==> config.mk <==
export PLATFORM = asap7
export DESIGN_NAME = alu_cmd_sequencer
export DESIGN_NICKNAME = d
export VERILOG_FILES = /design/src/rtl/alu_pkg.sv /design/src/rtl/mul_shift_add.sv /design/src/rtl/alu_cmd_sequencer.sv
export SDC_FILE = /design/constraint.sdc
export NUM_CORES = 1
export LEC_CHECK = 0
export BUFFER_PORTS_ARGS = -buffer_cell BUFx2_ASAP7_75t_R
export CAP_MARGIN = 15
export CORE_ASPECT_RATIO = 0.8
export CORE_MARGIN = 3
export CORE_UTILIZATION = 45
export CORNER = BC
export DETAILED_ROUTE_END_ITERATION = 8
export PLACE_DENSITY = 0.71
export RECOVER_POWER = 100
export SLEW_MARGIN = 20
export SYNTH_ARGS = -nofsm -noshare
export SYNTH_HDL_FRONTEND = slang
export SYNTH_SLANG_ARGS = --single-unit
==> constraint.sdc <==
# times in ps, capacitances in fF
create_clock -name clk -period 450 [get_ports clk]
set_input_delay 90 -clock clk [delete_from_list [all_inputs] [get_ports clk]]
set_output_delay 90 -clock clk [all_outputs]
set_load 2 [all_outputs]
==> src/rtl/alu_pkg.sv <==
// Shared definitions for the ALU command sequencer: opcodes, FSM states,
// result-flag bit positions and small decode helpers.
package alu_pkg;

    localparam int WIDTH_FIXED = 32;

    localparam logic [3:0] OP_AND = 4'b0000;
    localparam logic [3:0] OP_ADD = 4'b0110;
    localparam logic [3:0] OP_SUB = 4'b0111;
    localparam logic [3:0] OP_MUL = 4'b1001;
    localparam logic [3:0] OP_ASR = 4'b1101;
    localparam logic [3:0] OP_ILL_E = 4'b1110;
    localparam logic [3:0] OP_ILL_F = 4'b1111;

    localparam int FLG_C = 3;
    localparam int FLG_N = 2;
    localparam int FLG_Z = 1;
    localparam int FLG_V = 0;

    typedef enum logic [1:0] {
        IDLE = 2'd0,
        EXEC = 2'd1,
        MUL  = 2'd2,
        HOLD = 2'd3
    } state_t;

    function automatic logic is_illegal(input logic [3:0] sel);
        return (sel == OP_ILL_E) || (sel == OP_ILL_F);
    endfunction

    // Illegal codes skip execution entirely and present an error result at once.
    function automatic state_t dispatch(input logic [3:0] sel);
        if (sel == OP_MUL)
            return MUL;
        else if (is_illegal(sel))
            return HOLD;
        else
            return EXEC;
    endfunction

    function automatic logic [3:0] pack_flags(input logic c, input logic n,
                                              input logic z, input logic v);
        logic [3:0] f;
        f        = '0;
        f[FLG_C] = c;
        f[FLG_N] = n;
        f[FLG_Z] = z;
        f[FLG_V] = v;
        return f;
    endfunction

endpackage

==> src/rtl/mul_shift_add.sv <==
// Iterative unsigned shift-add multiplier. The first iteration runs on the
// start edge, so the final product is ready MUL_CYCLES-1 edges later.
module mul_shift_add #(
    parameter int WIDTH      = 32,
    parameter int MUL_CYCLES = 32
) (
    input  logic                 clk,
    input  logic                 rst,
    input  logic                 start,
    input  logic [WIDTH-1:0]     a,
    input  logic [WIDTH-1:0]     b,
    output logic                 done,
    output logic [2*WIDTH-1:0]   product
);

    logic [WIDTH-1:0] mcand;
    logic [5:0]       count;
    logic             busy;

    // One step: conditionally add the multiplicand into the upper half, then
    // shift the whole register right, keeping the add carry as the new MSB.
    function automatic logic [2*WIDTH-1:0] step(input logic [2*WIDTH-1:0] p,
                                                input logic [WIDTH-1:0]   m);
        logic [WIDTH:0] sum;
        sum = {1'b0, p[2*WIDTH-1:WIDTH]} + (p[0] ? {1'b0, m} : {(WIDTH+1){1'b0}});
        return {sum, p[WIDTH-1:1]};
    endfunction

    // NOTE: synchronous reset lives inside the clocked block; every register
    // here is plain state (no memory arrays), so all of it is reset.
    always_ff @(posedge clk) begin
        if (rst) begin
            mcand   <= '0;
            count   <= '0;
            busy    <= 1'b0;
            done    <= 1'b0;
            product <= '0;
        end else begin
            done <= 1'b0;
            if (start) begin
                mcand   <= a;
                product <= step({{WIDTH{1'b0}}, b}, a);
                count   <= 6'd1;
                busy    <= 1'b1;
            end else if (busy) begin
                product <= step(product, mcand);
                if (count == 6'(MUL_CYCLES - 1)) begin
                    busy  <= 1'b0;
                    count <= '0;
                    done  <= 1'b1;
                end else begin
                    count <= count + 6'd1;
                end
            end
        end
    end

endmodule

==> src/rtl/alu_cmd_sequencer.sv <==
// Command sequencer around an external combinational 32-bit ALU: registers
// commands onto the ALU pins, captures results, and runs MUL iteratively.
module alu_cmd_sequencer
    import alu_pkg::*;
#(
    parameter int WIDTH      = 32,
    parameter int MUL_CYCLES = 32
) (
    input  logic             clk,
    input  logic             rst,

    input  logic             cmd_valid,
    output logic             cmd_ready,
    input  logic [3:0]       cmd_sel,
    input  logic [WIDTH-1:0] cmd_a,
    input  logic [WIDTH-1:0] cmd_b,
    input  logic             cmd_cin,

    output logic [WIDTH-1:0] alu_a,
    output logic [WIDTH-1:0] alu_b,
    output logic [3:0]       alu_sel,
    output logic             alu_cin,
    input  logic [WIDTH-1:0] alu_y,
    input  logic             alu_cout,
    input  logic             alu_neg,
    input  logic             alu_zero,
    input  logic             alu_ovf,

    output logic             res_valid,
    input  logic             res_ready,
    output logic [WIDTH-1:0] res_y,
    output logic [3:0]       res_flags,
    output logic             res_err
);

    state_t             state;
    logic               accept;
    logic               mul_start;
    logic               mul_done;
    logic [2*WIDTH-1:0] mul_product;

    // A held result frees the command port only on the edge it is consumed.
    assign cmd_ready = (state == IDLE) || ((state == HOLD) && res_ready);
    assign accept    = cmd_valid && cmd_ready;
    assign mul_start = accept && (cmd_sel == OP_MUL);

    mul_shift_add #(
        .WIDTH      (WIDTH),
        .MUL_CYCLES (MUL_CYCLES)
    ) u_mul (
        .clk     (clk),
        .rst     (rst),
        .start   (mul_start),
        .a       (cmd_a),
        .b       (cmd_b),
        .done    (mul_done),
        .product (mul_product)
    );

    // NOTE: all sequential state uses non-blocking assignments so every
    // register samples the pre-edge values regardless of statement order.
    always_ff @(posedge clk) begin
        if (rst) begin
            state     <= IDLE;
            alu_a     <= '0;
            alu_b     <= '0;
            alu_sel   <= '0;
            alu_cin   <= 1'b0;
            res_valid <= 1'b0;
            res_y     <= '0;
            res_flags <= '0;
            res_err   <= 1'b0;
        end else begin
            if (accept) begin
                alu_a   <= cmd_a;
                alu_b   <= cmd_b;
                alu_sel <= cmd_sel;
                alu_cin <= cmd_cin;
            end

            case (state)
                IDLE, HOLD: begin
                    if (accept) begin
                        state <= dispatch(cmd_sel);
                        if (is_illegal(cmd_sel)) begin
                            res_valid <= 1'b1;
                            res_y     <= '0;
                            res_flags <= '0;
                            res_err   <= 1'b1;
                        end else begin
                            res_valid <= 1'b0;
                        end
                    end else if ((state == HOLD) && res_ready) begin
                        state     <= IDLE;
                        res_valid <= 1'b0;
                    end
                end

                EXEC: begin
                    res_y     <= alu_y;
                    res_flags <= pack_flags(alu_cout, alu_neg, alu_zero, alu_ovf);
                    res_err   <= 1'b0;
                    res_valid <= 1'b1;
                    state     <= HOLD;
                end

                MUL: begin
                    if (mul_done) begin
                        res_y     <= mul_product[WIDTH-1:0];
                        res_flags <= pack_flags(|mul_product[2*WIDTH-1:WIDTH], 1'b0,
                                                mul_product[WIDTH-1:0] == '0, 1'b0);
                        res_err   <= 1'b0;
                        res_valid <= 1'b1;
                        state     <= HOLD;
                    end
                end

                default: state <= IDLE;
            endcase
        end
    end

endmodule

Word-level counts from Yosys, hierarchy flattened
Cells that the tools add are included.
{ "classes": {"muxes": 34, "n_bitwise": 1, "n_eq_ne": 11, "reduce_logical": 14, "addsub": 2} }
{ "op_table": {"columns": ["operator", "n"], "rows": [
  ["$mux W32", 5],
  ["$mux W64", 2],
  ["$pmux W32 S3", 1],
  ["$add A32 B33 Y33", 1],
  ["$logic_not A32 Y1", 1],
  ["$reduce_or A32 Y1", 1],
  ["$mux W1", 13],
  ["$eq A4 B4 Y1 const B", 3],
  ["$mux W4", 3],
  ["$pmux W4 S3", 1],
  ["$mux W2", 5],
  ["$add A6 B1 Y6 const B", 1],
  ["$eq A6 B5 Y1 const B", 1],
  ["$mux W6", 1],
  ["$pmux W1 S3", 2],
  ["$pmux W2 S3", 1],
  ["$eq A2 B2 Y1 const B", 2],
  ["$ne A2 B2 Y1 const B", 2],
  ["$reduce_or A2 Y1", 2],
  ["$logic_and A1 B1 Y1", 3],
  ["$ne A3 B3 Y1 const B", 1],
  ["$reduce_and A3 Y1", 1],
  ["$reduce_or A3 Y1", 1],
  ["$eq A2 B1 Y1 const B", 1],
  ["other kinds (6)", 7]
]} }
{ "word_totals": {"output_inout_bits": 108, "register_bits": 213} }

Logic depth before layout (Yosys ltp)
Gate-level depths: netlist of run 1.
{ "depth": {"depth_word": 6, "mapped_depth": 17, "depth_no_buf": 11} }

By module
Synthesis of run 1 repeated with hierarchy kept, for this count alone.
{ "unflattened": {"cells_unflattened": 1594, "hier_area_um2": 198.827} }
{ "by_module_without_submodules": {"columns": ["mod", "seq_area_each_um2", "cells_each", "n_inst", "area_per_inst_um2"], "rows": [
  ["mul_shift_add", 30.326, 1029, 1, 124.120],
  ["alu_cmd_sequencer", 31.784, 565, 1, 74.708]
]} }

Least setup slack after synthesis of run 1
Ideal clock, no wire load.
{ "synth_timing": {"path_kind": "register to register", "from": "register u_mul.product[0]", "to": "register u_mul.product[61]", "path_stages_with_launch": 18, "n_path_buf": 6, "setup_slack_ps": 48.8, "arrival_ps": 386.0, "required_ps": 434.9, "period_less_slack_ps": 401.2, "path_cell_list": "DFFHQNx1 -> BUFx6f -> BUFx12f -> BUFx4f -> BUFx3 -> BUFx3 -> BUFx2 -> OR3x1 -> FAx1 -> INVx1 -> AO21x1 -> AO221x1 -> AO21x1 -> AO21x1 -> AO21x1 -> OA211x2 -> NOR2x1 -> OA31x2"} }
{ "synth_between": {"elab_chain_len": 4} }
{ "synth_rtl": {"columns": ["element", "line_no", "rtl"], "rows": [
  ["start: declaration", "mul_shift_add.sv:13", "output logic [2*WIDTH-1:0] product"],
  ["start signal: assignment", "mul_shift_add.sv:42", "product <= step({{WIDTH{1'b0}}, b}, a);"],
  ["start signal: assignment", "mul_shift_add.sv:46", "product <= step(product, mcand);"],
  ["$mux W32", "mul_shift_add.sv:25", "sum = {1'b0, p[2*WIDTH-1:WIDTH]} + (p[0] ? {1'b0, m} : {(WIDTH+1){1'b0}});"],
  ["$add A32 B33 Y33", "mul_shift_add.sv:25", null],
  ["$mux W64", "mul_shift_add.sv:45", "end else if (busy) begin"],
  ["$mux W64", "mul_shift_add.sv:40", "if (start) begin"]
]} }
No other way between the ends. The select of a mux whose other input is x is not followed.
A chain may end at the register's enable or synchronous reset.

Worst setup path after layout of run 1
Same ends and word-level chain as after synthesis.

==> run metrics, run 1 <==
relative slew slack=-13.2%; Worst Setup Start Kind=flip-flop; synth top area cells=DFFHQNx1 (34%), OA211x2 (11%), AO21x1 (6.2%), INVx1 (4.9%), BUFx2 (4.4%); grt total ovfl=0; Critical Path Fanout Max=95; achievable frequency=2240 MHz; H-tree depth=1; first drt pass iteration count=6; MaxCap Viol Count=0; Worst-Margin Slew=362 ps; hold depth=1; final setup vio count=0; dpl ws=~77 ps; area of the multi-input gates=between 100 and 150 sq um; WL per Instance=2.88 microns; total global-route track usage=8.22%; hold buffers post-CTS=0; Cells after Synth=between 1000 and 1500; violated checks=slew limit; Core Rows=65; Post-Route WL=approximately 5000 microns; final worst slack=4.21 ps; worst skew pair latency=between 60 and 70 ps; Async SR Flop Fraction=0%; share of the synthesized area in the top cell type=34.1%; die area=684 sq um; reg2reg setup slack=4 ps; FF/Latch Area=62.1 sq um; final hold violations=0; DRC=0; placer congestion estimate=0.575; Warnings, synthesis=1; total power draw=1.96 mW; area leader, netlist=DFFHQNx1; cts repair resizes=0; clock-pin slew on the worst setup and hold paths=around 13 ps; r2r endpoint=u_mul.product[61]$_SDFFE_PP0P_; TritonCTS buffer count=13; Antenna Diode Count=0; cell-by-cell trace of the critical path=BUFx6f > INVx2 > OA21x2 > OR3x1 > AO22x1 > AO21x1 > AO21x1 > OA211x2 > AND4x1 > OA31x2; DR vias=approximately 14000; Critical Path Most Common Cell=AO21x1; share of layout cells above drive strength 1=about 43%; IO Pins=217; Seq cells post-synth=213; Setup crit end kind=flip-flop; Main synth FF type=DFFHQNx1; largest net degree at the start of global routing=96; Layout area overhead=8.58%; Cell Pwr Density=9890 nW/um^2; vias in the first global route=12469; WP data required=503 ps; outcome=finished, violations left; starting density of the core=46.2%; CP top delay family=compound AO/OA/AOI/OAI gates; Longest Clk Path Bufs=3; top-count cell post-synth=DFFHQNx1; die width=28.5 microns; VDD IR max=0.00313 V; Hold WS=41.3 ps; Slowest cell on crit path=INVx2; Hold Path Origin=res_flags[3]$_SDFFE_PP0P_; fin util=50.2%; worst setup path category=reg -> reg; slowest stage delay, CP=about 70 ps; Final Cycle Share=99.1%; IO buf count=around 220; Fillers=~2100; die height=24.0 microns; Worst EP arrival=499 ps; Distinct cells, synth=43; Nets=1701; Hold Path End=res_flags[3]$_SDFFE_PP0P_; setup bufs post-CTS=0; Hold Crit Class=reg -> reg; Mapped Nets=1581; RSZ-0062 raised after global routing=no; CTS tree=done; crit path buf inv count=2; area of the core=between 300 and 400 sq um; Root Driver=BUFx8; leakage=approximately 130 nW; Routed Antenna Nets=0; Cell Area, Synth=roughly 180 sq um; syn avg cell area=0.124 sq um; first-pass GRT wire length=7330 microns; crit path time final=between 400 and 500 ps; via/cell ratio=~8.4; Post-synth top cells=DFFHQNx1 (213), INVx1 (203), OA211x2 (176); Setup TNS Final=0 ps; Post-DP HPWL=3590 microns; CTS sink cnt=213; reg2reg start=u_mul.product[0]$_SDFFE_PP0P_; Worst Reg2Reg Path Length in Cells=10; M4 WL post-DR=809 microns; WL M2=1880 microns; Seq/Total Area, Yosys=between 30% and 40%; clk_skew=6.38 ps; Final Slew Violations=38; DR iter-0 viols=496; DR WL M3=1990 microns
[state kept, by name, summed over array words and instances (netlist names)]
register,cells
u_mul.done,1
alu_cin,1
alu_b,32
u_mul.mcand,32
u_mul.busy,1
state,2
res_err,1
u_mul.product,64
alu_sel,4
res_y,32
res_valid,1
u_mul.count,6
res_flags,4
alu_a,32
[where the power goes]
part           total, mW  switching [mW]  internal, mW
combinational      0.548           0.279         0.269
sequential         0.877          0.0336         0.843
clock              0.533           0.261         0.272
total               1.96           0.574          1.38
[through the flow]
stage,instances,area [sq um]
detailed placement,1706,193
finish,1727,198
global placement,1706,193
global route,1727,198
CTS,1727,198
floorplan,1471,182
[per-layer routing]
metal	track usage, %	part of all wire [%]
M2	19.6	38
M3	13.5	40
M4	4.47	16
M5	2.93	6.0
M6	0	0
M7	0	0
[worst reg2reg max path: cells and delay by family, from the launching register on]
kind,cells,stage delay [ps]
AO/OA/AOI/OAI,6,137
buffers and inverters,2,213
flip-flops,1,53
AND/OR/NAND/NOR,2,36
[cells by family (layout without fill, tap and decap cells)]
logic type	Yosys count	count (layout)	share of synthesized area, %
buffers and inverters	329	455	10.4
adder cells (fa/ha/maj)	21	21	1.55
flip-flops	213	213	34.1
XOR/XNOR	62	62	5.53
AND/OR/NAND/NOR	373	373	18.7
AO/OA/AOI/OAI	473	473	29.8
[layout make-up]
class,count,share of cell area [%]
timing repair buffer,230,8.63
clock buffer,18,2.22
tap,130,1.91
sequential,213,31.4
inverter,204,4.53
clock inverter,3,0.147
multi-input combinational,929,51.2
[cell usage in the layout, fill, tap and decap left out, types with 4 or more instances in the layout]
| master | n |
|---|---|
| AO21x1 | 130 |
| AND2x2 | 79 |
| OAI21x1 | 17 |
| BUFx3 | 7 |
| OA21x2 | 31 |
| OR3x1 | 46 |
| MAJx2 | 20 |
| OR4x1 | 18 |
| AO22x1 | 12 |
| OA22x2 | 7 |
| AND3x1 | 20 |
| DFFHQNx1 | 213 |
| AND4x1 | 19 |
| XNOR2x1 | 9 |
| AOI21x1 | 15 |
| OR2x2 | 43 |
| INVx1 | 202 |
| BUFx16f | 10 |
| OA211x2 | 176 |
| NOR3x1 | 4 |
| AO222x2 | 10 |
| NOR2x1 | 38 |
| AO32x1 | 21 |
| OA222x2 | 4 |
| AND5x1 | 10 |
| BUFx2 | 221 |
| XNOR2x2 | 46 |
| XOR2x2 | 7 |
| OR5x1 | 8 |
| NAND2x1 | 86 |
| AO221x1 | 38 |
[worst max-delay path by stage]
| stage | from | to | slack (ps) | depth (start not counted) |
|---|---|---|---|---|
| 5_1_grt | state[1]$_SDFFE_PP0P_ | cmd_ready | 48 | 4 |
| 2_1_floorplan | u_mul.product[0]$_SDFFE_PP0P_ | u_mul.product[61]$_SDFFE_PP0P_ | 49 | 17 |
| 3_5_place_dp | res_ready | res_y[22]$_SDFFE_PP0P_ | 77 | 9 |
| 4_1_cts | state[1]$_SDFFE_PP0P_ | cmd_ready | 86 | 4 |
| 6_report | u_mul.product[0]$_SDFFE_PP0P_ | u_mul.product[61]$_SDFFE_PP0P_ | 4 | 10 |
| 3_3_place_gp | res_ready | res_y[26]$_SDFFE_PP0P_ | 82 | 9 |
(Power assumes the default switching activity.)
==> run 2: changes to the inputs <==
- CELL_PAD_IN_SITES_DETAIL_PLACEMENT: default -> 2
- CELL_PAD_IN_SITES_GLOBAL_PLACEMENT: default -> 2
- CORE_UTILIZATION: 45 -> 37
- PLACE_DENSITY: 0.71 -> 0.86
==> run 2 against run 1 <==
Compared with the run above:
- the run ends with capacitance limit, slew limit unresolved
- maximum frequency is 12% higher
- final area is 0.94% higher
- sequential cell count stayed put
- global-route usage is 0.073 points lower
- sequential power hardly changed
- clock-buffer cell count is 2 higher
- hold slack worse by 0.39 ps
==> run metrics, run 2 (synthesized netlist as in run 1, its figures left out) <==
final hold violations=0; IO buf count=216; M4 WL post-DR=roughly 670 microns; Hold Crit Class=reg -> reg; Antenna Diode Count=0; DRC=0; Post-Route WL=5700 microns; relative slew slack=-22.7%; worst skew pair latency=66 ps; CTS tree=done; die width=30.8 microns; Largest Register=u_mul.product; worst setup path category=reg -> out; largest net degree at the start of global routing=96; most common cell after layout, fill and taps aside=BUFx2; DR WL M3=2410 microns; Worst-Margin Slew=393 ps; Hold Path End=res_flags[3]$_SDFFE_PP0P_; RSZ-0062 raised after global routing=no; Core Rows=72; WL M2=2320 microns; Setup crit end kind=output pin; WL per Instance=approximately 3.3 microns; Final Slew Violations=107; die height=25.9 microns; reg2reg setup slack=61 ps; Worst EP arrival=just over 300 ps; Routed Antenna Nets=0; dpl ws=97.5 ps; Hold Path Origin=res_flags[3]$_SDFFE_PP0P_; Final Cycle Share=around 88%; via/cell ratio=8.43; final setup vio count=0; TritonCTS buffer count=14; Nets=1704; r2r endpoint=u_mul.product[63]$_SDFFE_PP0P_; MaxCap Viol Count=1; area of the core=482 sq um; vias in the first global route=13574; Layout area overhead=9.60%; Worst Setup Start Kind=flip-flop; leakage=~130 nW; violated checks=capacitance limit, slew limit; reg2reg start=u_mul.product[0]$_SDFFE_PP0P_; VDD IR max=0.00341 V; IO Pins=~220; total power draw=2.06 mW; Hold WS=40.9 ps; crit path time final=~400 ps; cts repair resizes=0; hold depth=1; Post-DP HPWL=4140 microns; first drt pass iteration count=4; clk_skew=8.41 ps; CTS sink cnt=roughly 210; total global-route track usage=8.15%; Longest Clk Path Bufs=3; DR iter-0 viols=415; starting density of the core=37.8%; final worst slack=52.0 ps; Worst Reg2Reg Path Length in Cells=10; Critical Path Fanout Max=70; setup bufs post-CTS=0; grt total ovfl=0; die area=797 sq um; hold buffers post-CTS=0; commonest non-fill, non-tap cells in the layout=BUFx2 (222), DFFHQNx1 (213), INVx1 (203), OA211x2 (176), AO21x1 (130); clock-pin slew on the worst setup and hold paths=16 ps; share of layout cells above drive strength 1=43.1%; achievable frequency=roughly 2500 MHz; Setup TNS Final=0 ps; max reg flops=64; DR vias=14718; Cell Pwr Density=10300 nW/um^2; outcome=finished, violations left; placer congestion estimate=0.558; WP data required=360 ps; first-pass GRT wire length=about 8300 microns; H-tree depth=1; Root Driver=BUFx8
run 2: cell count changes in the layout (fill, tap and decap cells not counted):
cell	previous run	this run
BUFx16f	10	12
BUFx3	7	9
BUFx6f	3	1
BUFx2	221	222
BUFx24	0	1
CKINVDCx14	0	1
INVx1	202	203
INVx5	1	0
NAND2x1	86	85
NAND2x2	0	1
run 2: worst max path at each step:
stage / from / end
final: state[1]$_SDFFE_PP0P_ / cmd_ready
after global placement: res_ready / u_mul.product[42]$_SDFFE_PP0P_
after CTS: state[0]$_SDFFE_PP0P_ / cmd_ready
after global routing: rst / res_y[4]$_SDFFE_PP0P_
after floorplan: u_mul.product[0]$_SDFFE_PP0P_ / u_mul.product[61]$_SDFFE_PP0P_
after detailed placement: res_ready / u_mul.product[43]$_SDFFE_PP0P_
run 2: report_power, final:
| part | total (mW) | switching [mW] | internal, mW |
|---|---|---|---|
| clock | 0.631 | 0.289 | 0.342 |
| sequential | 0.877 | 0.0343 | 0.843 |
| combinational | 0.555 | 0.287 | 0.268 |
run 2: through the flow:
step / area [sq um] / utilization (%) / instances
2_1_floorplan: 182 / - / 1471
3_3_place_gp: 194 / 40.3 / 1722
3_5_place_dp: 194 / 40.3 / 1722
4_1_cts: 200 / 41.5 / 1746
5_1_grt: 200 / 41.5 / 1746
6_report: 200 / 41.5 / 1746
run 2: per-layer routing:
metal	track usage (%)	share of wire, %	vias to the layer above
M3	14.6	42	855
M1	-	-	5383
M6	0	0	0
M4	3.76	12	170
M7	0	0	-
M5	2.38	5.0	8
M2	19.2	41	8302
run 2: worst max-delay path, cell delays in order (launching register included):
cell and delay (ps):
DFFHQNx1 60, NAND2x1 31, OAI21x1 20, BUFx2 48
BUFx2 45
run 2: final cells by class:
| cell class | count | area [sq um] |
|---|---|---|
| Fill cell | 2979 | 282 |
| Multi-Input combinational cell | 929 | 101 |
| Sequential cell | 213 | 62.1 |
| Timing Repair Buffer | 232 | 17.1 |
| Inverter | 204 | 8.94 |
| Clock buffer | 20 | 5.39 |
| Tap cell | 144 | 4.20 |
| Clock inverter | 4 | 0.671 |
